--- src/rtl/phy_pkg.sv ---
// phy_pkg: shared constants and state encoding for the PHY serial receive path
package phy_pkg;
  localparam logic [7:0] COMMA = 8'hBC;
  localparam int WORD_W = 9;
  typedef enum logic [1:0] {
    INIT   = 2'd0,
    SYNC   = 2'd1,
    ACTIVE = 2'd2
  } state_t;
endpackage

--- src/rtl/phy_rx_comma_align.sv ---
// phy_rx_comma_align: serial shift register, byte-phase counter and comma alignment FSM
module phy_rx_comma_align
  import phy_pkg::*;
#(
  parameter int BC_COUNT = 4
) (
  input  logic       clk32f,
  input  logic       reset,
  input  logic       data_in,
  output logic       boundary,
  output logic [7:0] cand,
  output logic       active,
  output logic       sync_err
);
  localparam logic [3:0] BC_LAST = 4'(BC_COUNT);

  state_t     state_q, state_d;
  logic [7:0] sr_q, sr_d;
  logic [2:0] bit_cnt_q, bit_cnt_d;
  logic [3:0] bc_cnt_q, bc_cnt_d;
  logic       active_q, active_d;
  logic       sync_err_q, sync_err_d;

  assign cand     = {sr_q[6:0], data_in};
  assign boundary = (state_q == ACTIVE) && (bit_cnt_q == 3'd7);
  assign active   = active_q;
  assign sync_err = sync_err_q;

  // hunt for a comma, count aligned commas, then free-run the byte phase once active
  always_comb begin
    sr_d       = cand;
    state_d    = state_q;
    bit_cnt_d  = bit_cnt_q + 3'd1;
    bc_cnt_d   = bc_cnt_q;
    active_d   = active_q;
    sync_err_d = sync_err_q;
    unique case (state_q)
      INIT: begin
        bit_cnt_d = 3'd0;
        if (cand == COMMA) begin
          state_d  = SYNC;
          bc_cnt_d = 4'd1;
        end
      end
      SYNC: begin
        if (bit_cnt_q == 3'd7) begin
          if (cand == COMMA) begin
            bc_cnt_d = bc_cnt_q + 4'd1;
            if (bc_cnt_q + 4'd1 == BC_LAST) begin
              state_d  = ACTIVE;
              active_d = 1'b1;
            end
          end else begin
            state_d    = INIT;
            bc_cnt_d   = 4'd0;
            bit_cnt_d  = 3'd0;
            sync_err_d = 1'b1;
          end
        end
      end
      ACTIVE: ;
      default: begin
        state_d   = INIT;
        bit_cnt_d = 3'd0;
      end
    endcase
  end

  // alignment state; a low reset discards any partial byte immediately
  always_ff @(posedge clk32f or negedge reset) begin
    if (!reset) begin
      state_q    <= INIT;
      sr_q       <= 8'h00;
      bit_cnt_q  <= 3'd0;
      bc_cnt_q   <= 4'd0;
      active_q   <= 1'b0;
      sync_err_q <= 1'b0;
    end else begin
      state_q    <= state_d;
      sr_q       <= sr_d;
      bit_cnt_q  <= bit_cnt_d;
      bc_cnt_q   <= bc_cnt_d;
      active_q   <= active_d;
      sync_err_q <= sync_err_d;
    end
  end
endmodule

--- src/rtl/phy_rx_serial_paralelo.sv ---
// phy_rx_serial_paralelo: one-lane serial-to-parallel receiver with comma alignment
module phy_rx_serial_paralelo
  import phy_pkg::*;
#(
  parameter int BC_COUNT = 4
) (
  input  logic              clk32f,
  input  logic              reset,
  input  logic              data_in,
  output logic [WORD_W-1:0] paralelo_out,
  output logic              word_strobe,
  output logic              active,
  output logic              sync_err
);
  logic              boundary;
  logic [7:0]        cand;
  logic [WORD_W-1:0] paralelo_q, paralelo_d;
  logic              word_strobe_q, word_strobe_d;

  phy_rx_comma_align #(.BC_COUNT(BC_COUNT)) u_align (
    .clk32f   (clk32f),
    .reset    (reset),
    .data_in  (data_in),
    .boundary (boundary),
    .cand     (cand),
    .active   (active),
    .sync_err (sync_err)
  );

  assign paralelo_out = paralelo_q;
  assign word_strobe  = word_strobe_q;

  // on an active byte boundary capture the byte; a comma is idle and marked invalid
  always_comb begin
    paralelo_d    = boundary ? {cand != COMMA, cand} : paralelo_q;
    word_strobe_d = boundary;
  end

  // output word and strobe registers
  always_ff @(posedge clk32f or negedge reset) begin
    if (!reset) begin
      paralelo_q    <= '0;
      word_strobe_q <= 1'b0;
    end else begin
      paralelo_q    <= paralelo_d;
      word_strobe_q <= word_strobe_d;
    end
  end
endmodule
--- config.mk ---
export PLATFORM = ihp-sg13g2
export DESIGN_NAME = phy_rx_serial_paralelo
export DESIGN_NICKNAME = d
export VERILOG_FILES = /design/src/rtl/phy_pkg.sv /design/src/rtl/phy_rx_comma_align.sv /design/src/rtl/phy_rx_serial_paralelo.sv
export SDC_FILE = /design/constraint.sdc
export NUM_CORES = 1
export LEC_CHECK = 0
export BUFFER_PORTS_ARGS = -buffer_cell sg13g2_buf_2
export CAP_MARGIN = 10
export CORE_UTILIZATION = 55
export DETAILED_ROUTE_END_ITERATION = 8
export PLACE_DENSITY = 0.79
export SLEW_MARGIN = 20
export SYNTH_ARGS = -nofsm -noshare
export SYNTH_HDL_FRONTEND = slang
export SYNTH_HIERARCHICAL = 1
export SYNTH_SLANG_ARGS = --single-unit
--- constraint.sdc ---
create_clock -name clk32f -period 1.2 [get_ports clk32f]
set_input_delay 0.06 -clock clk32f [delete_from_list [all_inputs] [get_ports clk32f]]
set_output_delay 0.06 -clock clk32f [all_outputs]
set_load 0.05 [all_outputs]
--- ihp-sg13g2_excerpts/config.mk ---
# Excerpt of ihp-sg13g2/config.mk
# The design's config.mk overrides what is set with ?=.
export DONT_USE_CELLS += \
sg13g2_lgcp_1 \
sg13g2_sighold \
sg13g2_slgcp_1 \
sg13g2_dfrbp_2
export CORE_MARGIN ?= 17.5
export PLACE_DENSITY ?= 0.65
export MIN_ROUTING_LAYER    ?= Metal2
export MAX_ROUTING_LAYER    ?= Metal5
--- ihp-sg13g2_excerpts/tech.lef ---
# Excerpt of ihp-sg13g2/lef/sg13g2_tech.lef
LAYER Metal2
  TYPE ROUTING ;
  DIRECTION VERTICAL ;
  PITCH 0.48 ;
  WIDTH 0.20 ;
END Metal2
LAYER Metal3
  TYPE ROUTING ;
  DIRECTION HORIZONTAL ;
  PITCH 0.42 ;
  WIDTH 0.20 ;
END Metal3
LAYER Metal4
  TYPE ROUTING ;
  DIRECTION VERTICAL ;
  PITCH 0.48 ;
  WIDTH 0.20 ;
END Metal4
LAYER Metal5
  TYPE ROUTING ;
  DIRECTION HORIZONTAL ;
  PITCH 0.42 ;
  WIDTH 0.20 ;
END Metal5
# Excerpt of ihp-sg13g2/lef/sg13g2_stdcell.lef
SITE CoreSite
  CLASS CORE ;
  SIZE 0.48 BY 3.78 ;
END CoreSite
--- ihp-sg13g2_excerpts/setRC.tcl ---
# Excerpt of ihp-sg13g2/setRC.tcl
# kohm/um and pF/um, for estimates until the routed wires are extracted.
set_layer_rc -layer Metal2 -resistance 2.53519E-03 -capacitance 1.69121E-04
set_layer_rc -layer Metal3 -resistance 1.54329E-03 -capacitance 1.82832E-04
set_layer_rc -layer Metal4 -resistance 6.31424E-04 -capacitance 1.66454E-04
set_layer_rc -layer Metal5 -resistance 6.84051E-04 -capacitance 8.57431E-05
set_wire_rc -signal -resistance 2.07259E-03 -capacitance 1.73072E-04
set_wire_rc -clock -resistance 2.48603E-03 -capacitance 1.44812E-04
--- ihp-sg13g2_excerpts/cells.lib ---
/* Excerpt of the cell library that the flow read, with its values unchanged. Cells: for some kinds
   of gate, the type with the most total area after synthesis of the first run. Some cells of the
   worst setup path after synthesis of the first run are included. Delay tables are given for some
   arcs of that path. Further tables are examples, with their first few index points only. Other
   cells, attributes and tables are omitted. */
/* ihp-sg13g2/lib/sg13g2_stdcell_typ_1p20V_25C.lib */
library (sg13g2_stdcell_typ_1p20V_25C) {
  delay_model : table_lookup;
  capacitive_load_unit (1,pf);
  leakage_power_unit : "1pW";
  time_unit : "1ns";
  voltage_unit : "1V";
  input_threshold_pct_fall : 50;
  input_threshold_pct_rise : 50;
  nom_temperature : 25;
  nom_voltage : 1.2;
  output_threshold_pct_fall : 50;
  output_threshold_pct_rise : 50;
  slew_lower_threshold_pct_fall : 20;
  slew_lower_threshold_pct_rise : 20;
  slew_upper_threshold_pct_fall : 80;
  slew_upper_threshold_pct_rise : 80;
  operating_conditions (sg13g2_stdcell_typ_1p20V_25C) {
    process : 1;
    temperature : 25;
    voltage : 1.2;
  }
  power_lut_template (POWER_7x7ds1) {
    variable_1 : input_transition_time;
    variable_2 : total_output_net_capacitance;
  }
  lu_table_template (TIMING_DELAY_7x7ds1) {
    variable_1 : input_net_transition;
    variable_2 : total_output_net_capacitance;
  }
  power_lut_template (passive_POWER_7x1ds1) {
    variable_1 : input_transition_time;
  }
  cell (sg13g2_buf_8) {
    area : 23.5872;
    pin (X) {
      direction : "output";
      function : "A";
      max_capacitance : 2.4;
      timing () {
        related_pin : "A";
        timing_sense : positive_unate;
        timing_type : combinational;
        cell_rise (TIMING_DELAY_7x7ds1) {
          index_1 ("0.0186, 0.0966, 0.174, 0.3294, 0.6408, 1.263, 2.5074");
          index_2 ("0.001, 0.1872, 0.312, 0.5184, 0.864, 1.44, 2.4");
          values ( \
            "0.0558704, 0.128711, 0.172578, 0.244419, 0.365035, 0.565099, 0.898737", \
            "0.0936785, 0.167695, 0.211413, 0.283443, 0.403843, 0.604508, 0.938082", \
            "0.118276, 0.194256, 0.23788, 0.309986, 0.430223, 0.630608, 0.964049", \
            "0.153844, 0.234287, 0.277558, 0.348997, 0.468887, 0.668695, 1.00243", \
            "0.202884, 0.292883, 0.335451, 0.406911, 0.526009, 0.725633, 1.05896", \
            "0.269509, 0.377137, 0.419155, 0.489546, 0.608051, 0.806617, 1.13888", \
            "0.359444, 0.487487, 0.536873, 0.606497, 0.725066, 0.923544, 1.25452" \
          );
        }
      }
    }
    pin (A) {
      direction : "input";
      capacitance : 0.00856578;
    }
  }
  cell (sg13g2_dfrbpq_1) {
    area : 48.9888;
    cell_leakage_power : 510.516;
    pin (Q) {
      direction : "output";
      function : "IQ";
      max_capacitance : 0.3;
      timing () {
        related_pin : "CLK";
        timing_sense : non_unate;
        timing_type : rising_edge;
        cell_rise (TIMING_DELAY_7x7ds1) {
          index_1 ("0.0186, 0.0966, 0.174, 0.3294, 0.6408, 1.263, 2.5074");
          index_2 ("0.001, 0.0234, 0.039, 0.0648, 0.108, 0.18, 0.3");
          values ( \
            "0.156312, 0.221556, 0.264872, 0.336742, 0.456284, 0.655461, 0.98727", \
            "0.193883, 0.259702, 0.303134, 0.374646, 0.494267, 0.693571, 1.02603", \
            "0.219552, 0.28525, 0.328671, 0.400172, 0.519756, 0.718981, 1.05283", \
            "0.258003, 0.323679, 0.367198, 0.438686, 0.558207, 0.75734, 1.0894", \
            "0.313349, 0.378983, 0.422406, 0.494019, 0.613563, 0.812697, 1.14462", \
            "0.389671, 0.455303, 0.498808, 0.570266, 0.689911, 0.889149, 1.22102", \
            "0.492522, 0.55849, 0.601935, 0.673454, 0.793027, 0.992345, 1.32417" \
          );
        }
      }
    }
    pin (CLK) {
      direction : "input";
      capacitance : 0.00276968;
      internal_power () {
        rise_power (passive_POWER_7x1ds1) {
          index_1 ("0.0186, 0.0966, 0.174");
          values ( \
            "0.0110468, 0.0106605, 0.0106869" \
          );
        }
      }
    }
    pin (D) {
      direction : "input";
      capacitance : 0.00141962;
    }
    pin (RESET_B) {
      direction : "input";
      capacitance : 0.00508666;
    }
    ff (IQ,IQN) {
      clear : "RESET_B'";
      clocked_on : "CLK";
      next_state : "D";
    }
  }
  cell (sg13g2_mux2_2) {
    area : 19.9584;
    cell_leakage_power : 309.292;
    pin (X) {
      direction : "output";
      function : "(!S*A0)+(S*A1)";
      max_capacitance : 0.6;
      internal_power () {
        related_pin : "S";
        rise_power (POWER_7x7ds1) {
          index_1 ("0.0186, 0.0966, 0.174");
          index_2 ("0.001, 0.0468");
          values ( \
            "0.0128324, 0.0136033", \
            "0.0127998, 0.0135162", \
            "0.0128585, 0.0133561" \
          );
        }
      }
    }
    pin (A0) {
      direction : "input";
      capacitance : 0.00277208;
    }
    pin (A1) {
      direction : "input";
      capacitance : 0.00287527;
    }
    pin (S) {
      direction : "input";
      capacitance : 0.00504218;
    }
  }
  cell (sg13g2_nand2_1) {
    area : 7.2576;
    cell_leakage_power : 81.2456;
    pin (Y) {
      direction : "output";
      function : "!(A*B)";
      max_capacitance : 0.3;
    }
    pin (A) {
      direction : "input";
      capacitance : 0.00288593;
    }
    pin (B) {
      direction : "input";
      capacitance : 0.00297812;
    }
  }
  cell (sg13g2_nor2_1) {
    area : 7.2576;
    pin (Y) {
      direction : "output";
      function : "!(A+B)";
      max_capacitance : 0.3;
      timing () {
        related_pin : "B";
        timing_sense : negative_unate;
        timing_type : combinational;
        cell_rise (TIMING_DELAY_7x7ds1) {
          index_1 ("0.0186, 0.0966, 0.174, 0.3294, 0.6408, 1.263, 2.5074");
          index_2 ("0.001, 0.0234, 0.039, 0.0648, 0.108, 0.18, 0.3");
          values ( \
            "0.0354437, 0.167884, 0.257977, 0.406183, 0.654438, 1.06774, 1.75696", \
            "0.0583183, 0.203188, 0.293381, 0.442158, 0.690831, 1.10461, 1.79402", \
            "0.0706742, 0.236449, 0.327929, 0.476635, 0.725244, 1.14, 1.82824", \
            "0.0875366, 0.294866, 0.395804, 0.54924, 0.798443, 1.21217, 1.90141", \
            "0.110238, 0.382659, 0.507416, 0.682432, 0.944948, 1.36212, 2.05097", \
            "0.139966, 0.503209, 0.664244, 0.885028, 1.19355, 1.64636, 2.34522", \
            "0.178398, 0.659607, 0.878351, 1.16965, 1.5666, 2.11326, 2.89652" \
          );
        }
      }
    }
    pin (A) {
      direction : "input";
      capacitance : 0.00304068;
    }
    pin (B) {
      direction : "input";
      capacitance : 0.00291906;
    }
  }
}
Word-level counts from Yosys, hierarchy flattened
Index checks and enable logic that the tools add are counted.
{"block": "totals", "word_cells": 40, "ram_bits": 0, "latch_bits": 0, "rom_bits": 0, "output_inout_bits": 12, "memories": 0, "reg_bits": 28}
{"block": "classes", "n_shift": 0, "addsub": 2, "n_mul": 0, "bitwise": 2, "eq_ne": 9, "muxes": 12, "reduce_logical": 7, "n_div": 0, "magnitude_cmp": 0}
{"operator": "4-bit two-way mux", "count": 3}
{"operator": "8-bit == test (second input constant)", "count": 1}
{"operator": "2-bit two-way mux", "count": 4}
{"operator": "8-bit inequality test (second input constant)", "count": 1}
{"operator": "4-bit case mux with 2 select lines", "count": 1}
{"operator": "4-bit AND reduction", "count": 2}
{"operator": "3-bit two-way mux", "count": 2}
{"operator": "2-bit case mux with 3 select lines", "count": 1}
{"operator": "3-bit case mux with 2 select lines", "count": 1}
{"operator": "3-bit AND reduction", "count": 2}
{"operator": "4-bit by 1-bit adder with 4-bit output (second input constant)", "count": 1}
{"operator": "4-bit by 3-bit == test with 1-bit output (second input constant)", "count": 1}
{"operator": "2-bit by 1-bit inequality test with 1-bit output (second input constant)", "count": 2}
{"operator": "3-bit by 1-bit adder with 3-bit output (second input constant)", "count": 1}
{"operator": "3-bit == test (second input constant)", "count": 1}
{"operator": "3-bit inequality test (second input constant)", "count": 1}
{"operator": "2-bit by 1-bit == test with 1-bit output (second input constant)", "count": 1}
{"operator": "2-bit == test (second input constant)", "count": 1}
{"operator": "2-bit zero test", "count": 1}
{"operator": "1-bit inverter", "count": 2}
{"operator": "2-bit nonzero test", "count": 1}
{"operator": "1-bit logical AND", "count": 1}

Longest topological paths before layout
Gate-level depths: netlist of the first run.
{"block": "depth", "ltp_word": 6, "ltp_mapped": 7}

By module
Netlist of the first run, hierarchy kept.
{"mod": "phy_rx_comma_align", "seq_area_each_um2": 881.8, "n_inst": 1, "area_per_inst_um2": 1393.3, "cells_per_inst": 73}
{"mod": "phy_rx_serial_paralelo", "seq_area_each_um2": 489.9, "n_inst": 1, "area_per_inst_um2": 743.9, "cells_per_inst": 28}

Least setup slack after synthesis of the first run
Ideal clock, no wire load.
{"block": "synth_timing", "path_kind": "register to register", "startpoint": "register u_align.bit_cnt_q[0]", "endpoint": "register paralelo_q[8] (netlist: paralelo_out[8])", "n_path_buf": 1, "t_arrival_ns": 0.858, "setup_ns": 0.126, "required_time_ns": 1.074, "period_less_slack_ns": 0.984, "path_stages_with_launch": 7, "slack_ns": 0.216, "path_cell_list": "dfrbpq_1 > nand3_1 > nor2_1 > buf_8 > nand2_2 > nor4_2 > a21oi_1"}
{"block": "synth_between", "elab_chain_cells": 2}
{"item": "from (decl)", "line_no": "phy_rx_comma_align.sv:19", "text": "logic [2:0] bit_cnt_q, bit_cnt_d;"}
{"item": "from (signal assigned)", "line_no": "phy_rx_comma_align.sv:81", "text": "bit_cnt_q <= bit_cnt_d;"}
{"item": "3-bit == test", "line_no": "phy_rx_comma_align.sv:25", "text": "assign boundary = (state_q == ACTIVE) && (bit_cnt_q == 3'd7);"}
{"item": "1-bit logical AND", "line_no": "phy_rx_comma_align.sv:25"}
{"item": "via boundary", "line_no": "phy_rx_serial_paralelo.sv:15", "text": "logic boundary;"}
{"item": "to (signal assigned)", "line_no": "phy_rx_serial_paralelo.sv:45", "text": "paralelo_q <= paralelo_d;"}
{"item": "to (decl)", "line_no": "phy_rx_serial_paralelo.sv:17", "text": "logic [WORD_W-1:0] paralelo_q, paralelo_d;"}
The timed path passes the listed nets, and every way through them passes these cells.
A chain may end at the register's enable or synchronous reset.

Worst setup path after layout of the first run
{"block": "layout_timing", "startpoint": "register u_align.state_q[1]", "endpoint": "register paralelo_q[8] (netlist: paralelo_out[8])"}
{"block": "layout_between", "elab_chain_cells": 2}
{"item": "from (decl)", "line_no": "phy_rx_comma_align.sv:17", "text": "state_t state_q, state_d;"}
{"item": "from (signal assigned)", "line_no": "phy_rx_comma_align.sv:79", "text": "state_q <= state_d;"}
{"item": "2-bit == test", "line_no": "phy_rx_comma_align.sv:25"}
{"item": "1-bit logical AND", "line_no": "phy_rx_comma_align.sv:25"}
{"item": "via boundary", "line_no": "phy_rx_serial_paralelo.sv:15"}
The timed path passes the listed nets, and every way through them passes these cells.

Cells and area after synthesis of the first run, for the excerpt's cell types
{"cell_type": "dfrbpq_1", "count": 28, "total_area_um2": 1371.7}
{"cell_type": "mux2_2", "count": 7, "total_area_um2": 139.7}
{"cell_type": "nand2_1", "count": 10, "total_area_um2": 72.6}
{"cell_type": "nor2_1", "count": 10, "total_area_um2": 72.6}
{"cell_type": "buf_8", "count": 1, "total_area_um2": 23.6}
{"cell_type": "other types (22)", "count": 45, "total_area_um2": 457.1}
{"cell_type": "all cells", "count": 101, "total_area_um2": 2137.2}

Worst setup path after synthesis of the first run, arc by arc
Ideal clock, no wire load.
{"block": "synth_launch", "path_kind": "register to register", "launch_clk_at_ns": 0.0000}
{"cell_type": "dfrbpq_1", "arc": "CLK to Q", "edge_in_out": "rise to rise", "input_transition_ns": 0.0000, "fanout": 5, "load_pF": 0.0169, "arc_delay_ns": 0.1935, "out_arrival_ns": 0.1935}
{"cell_type": "nand3_1", "arc": "B to Y", "edge_in_out": "rise to fall", "input_transition_ns": 0.0781, "fanout": 5, "load_pF": 0.0174, "arc_delay_ns": 0.1770, "out_arrival_ns": 0.3705}
{"cell_type": "nor2_1", "arc": "B to Y", "edge_in_out": "fall to rise", "input_transition_ns": 0.1672, "fanout": 2, "load_pF": 0.0101, "arc_delay_ns": 0.1363, "out_arrival_ns": 0.5068}
{"cell_type": "buf_8", "arc": "A to X", "edge_in_out": "rise to rise", "input_transition_ns": 0.1224, "fanout": 10, "load_pF": 0.0478, "arc_delay_ns": 0.1206, "out_arrival_ns": 0.6275}
{"cell_type": "nand2_2", "arc": "A to Y", "edge_in_out": "rise to fall", "input_transition_ns": 0.0412, "fanout": 2, "load_pF": 0.0088, "arc_delay_ns": 0.0519, "out_arrival_ns": 0.6794}
{"cell_type": "nor4_2", "arc": "C to Y", "edge_in_out": "fall to rise", "input_transition_ns": 0.0422, "fanout": 1, "load_pF": 0.0030, "arc_delay_ns": 0.1106, "out_arrival_ns": 0.7900}
{"cell_type": "a21oi_1", "arc": "A1 to Y", "edge_in_out": "rise to fall", "input_transition_ns": 0.0901, "fanout": 1, "load_pF": 0.0014, "arc_delay_ns": 0.0682, "out_arrival_ns": 0.8582}
{"block": "synth_path_end", "t_arrival_ns": 0.8582, "required_time_ns": 1.0741, "slack_ns": 0.2159}

==> results of run 1 <==
[synth_stat cells (all sizes together)]
master | instances | share of area (%)
xor2 | 1 | 0.68
a21oi | 4 | 1.7
mux2 | 7 | 6.5
nor3 | 3 | 1.6
xnor2 | 2 | 1.4
nor2 | 11 | 3.9
a22oi | 3 | 1.5
nand2 | 11 | 3.9
nand3 | 2 | 0.85
o21ai | 8 | 3.4
inv | 4 | 1.0
and2 | 4 | 1.7
and3 | 1 | 0.59
nor2b | 3 | 1.4
nand2b | 2 | 0.85
nor4 | 2 | 1.5
buf | 3 | 2.1
nand4 | 1 | 0.51
dfrbpq | 28 | 64
a21o | 1 | 0.59
[state kept, by name (all words and copies together) (netlist names)]
register,count
u_align/sync_err,1
paralelo_out,9
u_align/active,1
word_strobe,1
u_align/sr_q,7
u_align/bit_cnt_q,3
u_align/state_q,2
u_align/bc_cnt_q,4
[metal layers]
layer	up-vias	GRT usage, %	share of wire (%)
Metal5	-	0	0
Metal4	0	0.265	2.8
Metal3	20	7.15	42
Metal2	345	13.7	55
Metal1	420	-	-
[final cells by class]
cell class | count | area (um^2)
Clock buffer | 5 | 45.4
Fill cell | 180 | 1400
Inverter | 4 | 21.8
Multi-Input combinational cell | 66 | 699
Sequential cell | 28 | 1370
Timing Repair Buffer | 24 | 212
[timing repair]
item,CTS,global route
resized for setup,0,0
hold endpoints to repair,1,0
hold buffers,1,0
setup buffers,0,0
[how the worst min path moves through the flow]
stage / end / slack (ns) / depth (start not counted)
global placement: u_align/sr_q[0]$_DFF_PN0_ / 0.18 / 1
floorplan: u_align/sr_q[0]$_DFF_PN0_ / 0.09 / 0
detailed placement: u_align/sr_q[0]$_DFF_PN0_ / 0.18 / 1
global route: u_align/state_q[0]$_DFFE_PN0P_ / 0.08 / 1
CTS: u_align/state_q[0]$_DFFE_PN0P_ / 0.09 / 1
finish: u_align/state_q[0]$_DFFE_PN0P_ / 0.09 / 1
[metrics by stage]
stage | cells | power (mW) | hold slack [ns]
global placement | 121 | 1.34 | 0.184
detailed placement | 121 | 1.34 | 0.182
CTS | 127 | 1.58 | 0.0870
floorplan | 101 | 1.31 | 0.0922
global route | 127 | 1.62 | 0.0836
finish | 127 | 1.58 | 0.0904
[cells by family (layout without fill, tap and decap cells)]
group	Yosys count	count (layout)	synth area share [%]
AND/OR/NAND/NOR	40	40	16.9
flip-flops	28	28	64.2
AO/OA/AOI/OAI	16	16	7.21
multiplexers	7	7	6.54
buffers and inverters	7	33	3.14
XOR/XNOR	3	3	2.04
[placed cells by master (no fill, tap or decap)]
cell | netlist | routed
buf_1 | 1 | 7
nand3_1 | 2 | 2
xnor2_1 | 2 | 2
nor3_1 | 2 | 2
nand2_1 | 10 | 10
nor2_1 | 10 | 10
nor4_1 | 1 | 1
nand2_2 | 1 | 1
a22oi_1 | 3 | 3
dfrbpq_1 | 28 | 28
nor3_2 | 1 | 1
mux2_2 | 7 | 7
inv_1 | 4 | 4
nor2_2 | 1 | 1
nand2b_1 | 2 | 2
nor4_2 | 1 | 1
o21ai_1 | 8 | 8
nor2b_1 | 2 | 2
a21o_1 | 1 | 1
dlygate4sd3_1 | 0 | 1
and3_1 | 1 | 1
xor2_1 | 1 | 1
nor2b_2 | 1 | 1
a21oi_1 | 4 | 4
nand4_1 | 1 | 1
buf_2 | 0 | 21
and2_1 | 4 | 4
[report_power, final]
group	total (mW)	switching (mW)	internal (mW)
logic	0.0667	0.0427	0.0240
registers	1.26	0.0115	1.24
clock network	0.253	0.169	0.0839
==> flow_summary.ini, run 1 <==
[run_status]
status = finished clean

[worst_setup_path]
r2r_start = u_align/state_q[1]$_DFFE_PN0P_
crit_path_start = u_align/state_q[1]$_DFFE_PN0P_
endpoint = paralelo_out[8]$_DFFE_PN0P_
worstPathMaxFanout = 8
slowest_stage = dfrbpq_1
cp_num_cells = 6
start_kind = flip-flop
worst_setup_path_end_kind = flip-flop
crit_path_cell_trace = nand2_1 > nor2_1 > buf_1 > nand2_2 > nor4_2 > a21oi_1
cp_data_required_time_ns = 1.29
cp.arrival_ns = 1.19
critPathMaxStageDelay_ns = 0.29
r2r_cells = 6
critPathBufInv = 1
path_class = flip-flop to flip-flop
rrSetupSlack_ns = 0.1
cp_top_family = simple AND/OR/NAND/NOR gates
reg2reg_to = paralelo_out[8]$_DFFE_PN0P_

[route]
avgViaCountPerCell = 6.18
drtPass1Iterations = 4
route.detailed.drc = 0
wirelength_um = 3020
wl_metal2_um = 1660
postRouteAntennaNets = 0
via_count = 785
drt-initial-drc-count = 52
wire_per_inst_um = 23.8
dr_wl_metal3_um = 1280
dr_wl_metal4_um = 84

[sta]
period_minus_slack_ns = 1.10
slew_headroom_pct = 91.4
drv_fanout = 0
rsz0062_at_grt = false
timing.final.crit_share_pct = 91.9
hold_viol = 0
max_freq_mhz = 907
drv_slew = 0
timing.setup.tns_ns = 0
tightest_slew_ns = 0.216
fin_ws_ns = 0.0974
setup_viol = 0
skew_ns = 0.00397

[layout]
fin_area_mm2 = 0.00235
area_growth_pct = 9.93
diodes = 0
nets = 132
layout-drive-gt1-share_pct = 26.0
utilization_pct = 62.7

[synthesis]
synth_fp_nets = 104
synthDistinctLibCells = 27
ys_warn_count = 4
synth_seq_cells = 28
avgSynthCellArea_um2 = 21.2
ys_seq_area_share_pct = 64.2
synth_area_mm2 = 0.00214
synthCells = 101

[hold_path]
hold_class = primary input to async pin

[global_route]
grt_usage_pct = 5.05
grt_pass1_wl_um = 5060
grt_pass1_vias = 812
grt_max_degree = 9
antenna_found_initial = 0
overflow = 0

[placement]
hpwl_um = 2280
io_buffers = 14
placed_area_mm2 = 0.00229
pre_cts_ws_ns = 0.116
place_congestion = 0.457

[clock_tree]
path_clk_slew_ns = 0.07
clockBufferDepth = 2
worstSkewPairLatency_ns = 0.20
h-tree-depth = 2
cts_sinks = 28
root_buffer = buf_2
cts_tree = built
cts-buffers-inserted = 5

[die]
rows = 16
die-height_um = 97.3
die_area_mm2 = 0.00948
initial_core_util_pct = 57.1
core_area_mm2 = 0.00374
die_x_um = 97.3
tap_cells = 0
io_pins = 15

[power_and_ir_drop]
power_density_mw_per_mm2 = 671
peakVddDrop_v = 0.00329
p_leak_nw = 100

[flow_run]
cap_violations = 0
Note: power is estimated with default switching activity, not from simulation.
==> run 2: changes to the inputs <==
--- a/config.mk
+++ b/config.mk
@@ -5,11 +5,12 @@
 export SDC_FILE = /design/constraint.sdc
 export NUM_CORES = 1
 export LEC_CHECK = 0
+export ABC_AREA = 1
 export BUFFER_PORTS_ARGS = -buffer_cell sg13g2_buf_2
 export CAP_MARGIN = 10
-export CORE_UTILIZATION = 55
+export CORE_UTILIZATION = 56
 export DETAILED_ROUTE_END_ITERATION = 8
-export PLACE_DENSITY = 0.79
+export PLACE_DENSITY = 0.8
 export SLEW_MARGIN = 20
 export SYNTH_ARGS = -nofsm -noshare
 export SYNTH_HDL_FRONTEND = slang
==> run 2 against run 1 <==
Critical path depth is the same; setup slack improved by 0.027 ns; sequential power about the same; global-route usage grew 0.45 points; routed wire length grew 13%; critical path type unchanged; final cell count grew 17%; largest cell class unchanged; non-clock buffer count down 3; fmax increased by 2.5%; area after synthesis up 7.8%.
==> flow_summary.ini, run 2 <==
[run_status]
status = finished clean

[clock_tree]
cts-buffers-inserted = 5
cts_tree = built
path_clk_slew_ns = 0.07
clockBufferDepth = 2
cts_sinks = 28
worstSkewPairLatency_ns = 0.21
h-tree-depth = 2
root_buffer = buf_2
cts-resized-gates = 0

[flow_run]
cap_violations = 0

[power_and_ir_drop]
pwr-share-seq_pct = 79.5
p_int_mw = 1.36
clockPowerShare_pct = 15.6
peakVddDrop_v = 0.00554
comb_power_share_pct = 4.9
p_leak_nw = 98.7
p_switching_uw = 228
switching_share_pct = 14.4
power_density_mw_per_mm2 = 637

[route]
route.detailed.drc = 0
wirelength_um = 3400
wl_metal2_um = 1930
drt-initial-drc-count = 54
avgViaCountPerCell = 5.91
drtPass1Iterations = 4
dr_wl_metal4_um = 76
postRouteAntennaNets = 0
via_count = 880
dr_wl_metal3_um = 1390
wire_per_inst_um = 22.8

[worst_setup_path]
crit_path_start = u_align/state_q[1]$_DFFE_PN0P_
rrSetupSlack_ns = 0.12
endpoint = paralelo_out[5]$_DFFE_PN0P_
r2r_start = u_align/state_q[1]$_DFFE_PN0P_
r2r_cells = 6
worst_setup_path_end_kind = flip-flop
cp_data_required_time_ns = 1.29
cp.arrival_ns = 1.16
path_class = flip-flop to flip-flop
worstPathMaxFanout = 8
start_kind = flip-flop
reg2reg_to = paralelo_out[5]$_DFFE_PN0P_

[layout]
area_growth_pct = 7.87
layout-drive-gt1-share_pct = 30.9
regArea_mm2 = 0.00137
nets = 154
diodes = 0
multiInputGateArea_um2 = 782
num-fill-cells = 192
utilization_pct = 64.4
mostFrequentLayoutCells = dfrbpq_1, buf_2, nand2_1, inv_1, nor2_1
final_common_cell = dfrbpq_1
finalNonFillerCells = 149
fin_area_mm2 = 0.00249
largest_register_ffs = 9

[die]
die_area_mm2 = 0.00983
tap_cells = 0
rows = 16
core_area_mm2 = 0.00386
io_pins = 15
die-height_um = 99.1
die_x_um = 99.1
initial_core_util_pct = 59.7

[synthesis]
yosysTopAreaCellShare_pct = 59.5
yosysTopAreaCell = dfrbpq_1
synthDistinctLibCells = 22
synth_common_cells = dfrbpq_1, nand2_1, inv_1, nor2_1, nand3_1
yosys-top-cells-area = dfrbpq_1, mux2_2, nand2_1
ys_warn_count = 4
yosysMostFrequentCell = dfrbpq_1
synth_seq_cells = 28
ys_seq_area_share_pct = 59.5
avgSynthCellArea_um2 = 18.4
ys.flop_type = dfrbpq_1
synthCells = 125
synth_fp_nets = 128
synth_area_mm2 = 0.00230

[sta]
rsz0062_at_grt = false
hold_viol = 0
tightest_slew_ns = 0.244
timing.setup.tns_ns = 0
period_minus_slack_ns = 1.08
slew_headroom_pct = 90.3
drv_fanout = 0
skew_ns = 0.00854
drv_slew = 0
setup_viol = 0
fin_ws_ns = 0.125
timing.final.crit_share_pct = 89.6
max_freq_mhz = 930

[hold_path]
hold_class = primary input to async pin

[global_route]
overflow = 0
grt_usage_pct = 5.50
grt_max_degree = 9
grt_pass1_wl_um = 5620
grt_pass1_vias = 898
antenna_found_initial = 0

[placement]
dpl.cell_count = 143
placed_area_mm2 = 0.00242
io_buffers = 14
pre_cts_ws_ns = 0.140
place_congestion = 0.471
hpwl_um = 2650
run 2: changes by cell type after synthesis, sizes merged, moves of 4 or more:
cell and change:
inv +13, nand2 +13, nand3 +10, nor2 +9, o21ai -7, and2 -4
run 2: timing repair:
item,CTS,global route
endpoints found under the hold margin,1,0
setup buffers,0,0
hold buffers,1,0
run 2: final cells by class:
class	count	area share (%)
sequential	28	55.2
timing repair buffer	21	7.59
clock buffer	5	1.82
multi-input combinational	78	31.5
inverter	17	3.94
run 2: per-stage QoR:
step           total power [mW]  hold slack (ns)
6_report                   1.58           0.0748
5_1_grt                    1.64           0.0529
4_1_cts                    1.60           0.0654
3_5_place_dp               1.36            0.193
3_3_place_gp               1.35            0.192
2_1_floorplan              1.32           0.0922
run 2: how the worst min path moves through the flow:
stage | start | endpoint
finish | reset | paralelo_out[8]$_DFFE_PN0P_
global route | reset | paralelo_out[8]$_DFFE_PN0P_
CTS | reset | paralelo_out[8]$_DFFE_PN0P_
detailed placement | data_in | u_align/sr_q[0]$_DFF_PN0_
global placement | data_in | u_align/sr_q[0]$_DFF_PN0_
floorplan | data_in | u_align/sr_q[0]$_DFF_PN0_
run 2: layer usage:
| metal | up-vias | global-route usage (%) | part of all wire [%] |
|---|---|---|---|
| Metal5 | - | 0 | 0.088 |
| Metal2 | 391 | 14.7 | 57 |
| Metal1 | 463 | - | - |
| Metal4 | 2 | 0.254 | 2.2 |
| Metal3 | 24 | 7.93 | 41 |
run 2: power groups by stage:
| stage | Clock (mW) | Combinational (mW) | Sequential, mW |
|---|---|---|---|
| final | 0.247 | 0.0769 | 1.26 |
| after global routing | 0.294 | 0.0833 | 1.26 |
| after CTS | 0.264 | 0.0780 | 1.26 |
| after detailed placement | 0 | 0.0759 | 1.28 |
| after global placement | 0 | 0.0735 | 1.28 |
| after floorplan | 0 | 0.0215 | 1.30 |
run 2: logic make-up (layout without fill, tap and decap cells):
logic type | count (synthesis) | count (layout) | synth area share, %
DFF | 28 | 28 | 59.5
xor gates and xnor gates | 3 | 3 | 1.89
and+or+nand+nor | 64 | 64 | 24.3
AOI/OAI and AO/OA | 4 | 4 | 1.73
buffers and inverters | 19 | 43 | 6.54
muxes | 7 | 7 | 6.06
run 2: worst max-delay path, cell delays in order (launching register included):
cell      delay (ns)
dfrbpq_1        0.21
inv_1           0.05
nor2_1          0.08
inv_1           0.06
nor2_1          0.15
buf_2           0.20
mux2_2          0.21
==> run 3: changes to the inputs <==
--- a/config.mk
+++ b/config.mk
@@ -8,9 +8,11 @@
 export ABC_AREA = 1
 export BUFFER_PORTS_ARGS = -buffer_cell sg13g2_buf_2
 export CAP_MARGIN = 10
-export CORE_UTILIZATION = 56
+export CELL_PAD_IN_SITES_DETAIL_PLACEMENT = 1
+export CELL_PAD_IN_SITES_GLOBAL_PLACEMENT = 2
+export CORE_UTILIZATION = 39
 export DETAILED_ROUTE_END_ITERATION = 8
-export PLACE_DENSITY = 0.8
+export PLACE_DENSITY_LB_ADDON = 0.1
 export SLEW_MARGIN = 20
 export SYNTH_ARGS = -nofsm -noshare
 export SYNTH_HDL_FRONTEND = slang
==> run 3 against run 2 <==
Via count decreased by 1.0%; non-clock buffer count increased by 1; fmax increased by 4.2%; final area increased by 1.4%; combinational power about the same; routed wire length increased by 6.0%.
==> flow_summary.ini, run 3 (synthesis gave the netlist of run 2 again) <==
[worst_setup_path]
critPathBufInv = 3
crit_path_start = data_in
endpoint = u_align/bc_cnt_q[2]$_DFFE_PN0P_
r2r_cells = 4
cp_num_cells = 9
r2r_start = u_align/bit_cnt_q[0]$_DFF_PN0_
path_class = primary input to flip-flop
worstPathMaxFanout = 5
crit_path_cell_trace = dlygate4sd3_1 > buf_2 > inv_2 > nand2_2 > nor2_2 > nand3_1 > nand2_2 > nand3_1 > nand2_1
rrSetupSlack_ns = 0.18
cp_top_family = simple AND/OR/NAND/NOR gates
slowest_stage = dlygate4sd3_1
cp.arrival_ns = 1.12
critPathMaxStageDelay_ns = 0.36
worst_setup_path_end_kind = flip-flop
cp_data_required_time_ns = 1.29
start_kind = primary input
reg2reg_to = paralelo_out[7]$_DFFE_PN0P_

[die]
tap_cells = 0
initial_core_util_pct = 42.0
die-height_um = 112
die_area_mm2 = 0.0125
die_x_um = 112
io_pins = 15
core_area_mm2 = 0.00548
rows = 19

[clock_tree]
post-cts-setup-buffer-count = 0
root_buffer = buf_4
clockBufferDepth = 2
worstSkewPairLatency_ns = 0.20
path_clk_slew_ns = 0.05
h-tree-depth = 2
cts_sinks = 28
cts_tree = built
cts-buffers-inserted = 5

[layout]
nets = 155
final_common_cell = dfrbpq_1
mostFrequentLayoutCells = dfrbpq_1, nand2_1, buf_2, inv_1, nor2_1
area_growth_pct = 9.37
largest_register_ffs = 9
diodes = 0
num-fill-cells = 373
layout-drive-gt1-share_pct = 30.7

[route]
wire_per_inst_um = 24.0
drt-initial-drc-count = 35
route.detailed.drc = 0
dr_wl_metal4_um = 9
avgViaCountPerCell = 5.81
drtPass1Iterations = 4
wirelength_um = 3610
dr_wl_metal3_um = 1700
postRouteAntennaNets = 0
via_count = 871
wl_metal2_um = 1900

[sta]
skew_ns = 0.00286
timing.setup.tns_ns = 0
fin_ws_ns = 0.168
timing.final.crit_share_pct = 86.0
max_freq_mhz = 969
slew_headroom_pct = 90.2
setup_viol = 0
rsz0062_at_grt = false
hold_viol = 0
period_minus_slack_ns = 1.03
drv_slew = 0
tightest_slew_ns = 0.247
drv_fanout = 0

[global_route]
grt_max_degree = 9
antenna_found_initial = 0
overflow = 0
grt_pass1_vias = 946
grt_pass1_wl_um = 5770
grt_usage_pct = 4.40

[placement]
hpwl_um = 2760
place_congestion = 0.456
pre_cts_ws_ns = 0.122
io_buffers = 14

[power_and_ir_drop]
clockPowerShare_pct = 20.7
switching_share_pct = 15.3
comb_power_share_pct = 4.6
p_int_mw = 1.43
power_density_mw_per_mm2 = 671
p_leak_nw = 185
pwr-share-seq_pct = 74.8
peakVddDrop_v = 0.00425
p_switching_uw = 258

[hold_path]
hold_class = primary input to async pin

[run_status]
status = finished clean

[flow_run]
cap_violations = 0
## run 3: cell types whose count changed in the layout (fill, tap and decap cells not counted)
cell and change:
buf_1 +1, buf_2 -5, buf_4 +5
## run 3: metal layers
metal | part of all wire [%] | up-vias | GRT usage (%)
Metal1 | - | 464 | -
Metal3 | 47 | 4 | 7.39
Metal4 | 0.25 | 0 | 0
Metal5 | 0 | - | 0
Metal2 | 53 | 403 | 10.6
## run 3: area by class of cell
| cell class | count | area (um^2) | area share [%] |
|---|---|---|---|
| Sequential cell | 28 | 1370 | 54.4 |
| Multi-Input combinational cell | 78 | 782 | 31.0 |
| Timing Repair Buffer | 22 | 196 | 7.78 |
| Inverter | 17 | 98.0 | 3.89 |
| Clock buffer | 5 | 72.6 | 2.88 |
## run 3: through the flow
stage / power [mW] / instance area, um^2 / cells / util, % / hold slack, ns
final: 1.69 / 2520 / 150 / 46.0 / 0.0836
after global routing: 1.74 / 2520 / 150 / 46.0 / 0.0726
after CTS: 1.70 / 2520 / 150 / 45.9 / 0.0867
after detailed placement: 1.36 / 2430 / 144 / 44.3 / 0.195
after global placement: 1.36 / 2430 / 144 / 44.3 / 0.194
after floorplan: 1.32 / 2300 / 125 / - / 0.0922
## run 3: how the worst min path moves through the flow
| stage | to | slack [ns] | depth (start not counted) | from |
|---|---|---|---|---|
| after floorplan | u_align/sr_q[0]$_DFF_PN0_ | 0.09 | 0 | data_in |
| after global routing | paralelo_out[7]$_DFFE_PN0P_ | 0.07 | 1 | reset |
| after detailed placement | u_align/sr_q[0]$_DFF_PN0_ | 0.19 | 1 | data_in |
| final | paralelo_out[7]$_DFFE_PN0P_ | 0.08 | 1 | reset |
| after global placement | u_align/sr_q[0]$_DFF_PN0_ | 0.19 | 1 | data_in |
| after CTS | paralelo_out[7]$_DFFE_PN0P_ | 0.09 | 1 | reset |
## run 3: repair_timing
action                                 4_1_cts  5_1_grt
resized for setup                            0        1
endpoints found under the hold margin        1        0
hold buffers                                 1        0
setup endpoints to repair                    0        1
## run 3: power groups by stage
| stage | clock (mW) | combinational [mW] | sequential [mW] |
|---|---|---|---|
| floorplan | 0 | 0.0215 | 1.30 |
| global placement | 0 | 0.0753 | 1.28 |
| detailed placement | 0 | 0.0764 | 1.28 |
| CTS | 0.361 | 0.0787 | 1.26 |
| global route | 0.395 | 0.0837 | 1.27 |
| finish | 0.350 | 0.0771 | 1.26 |
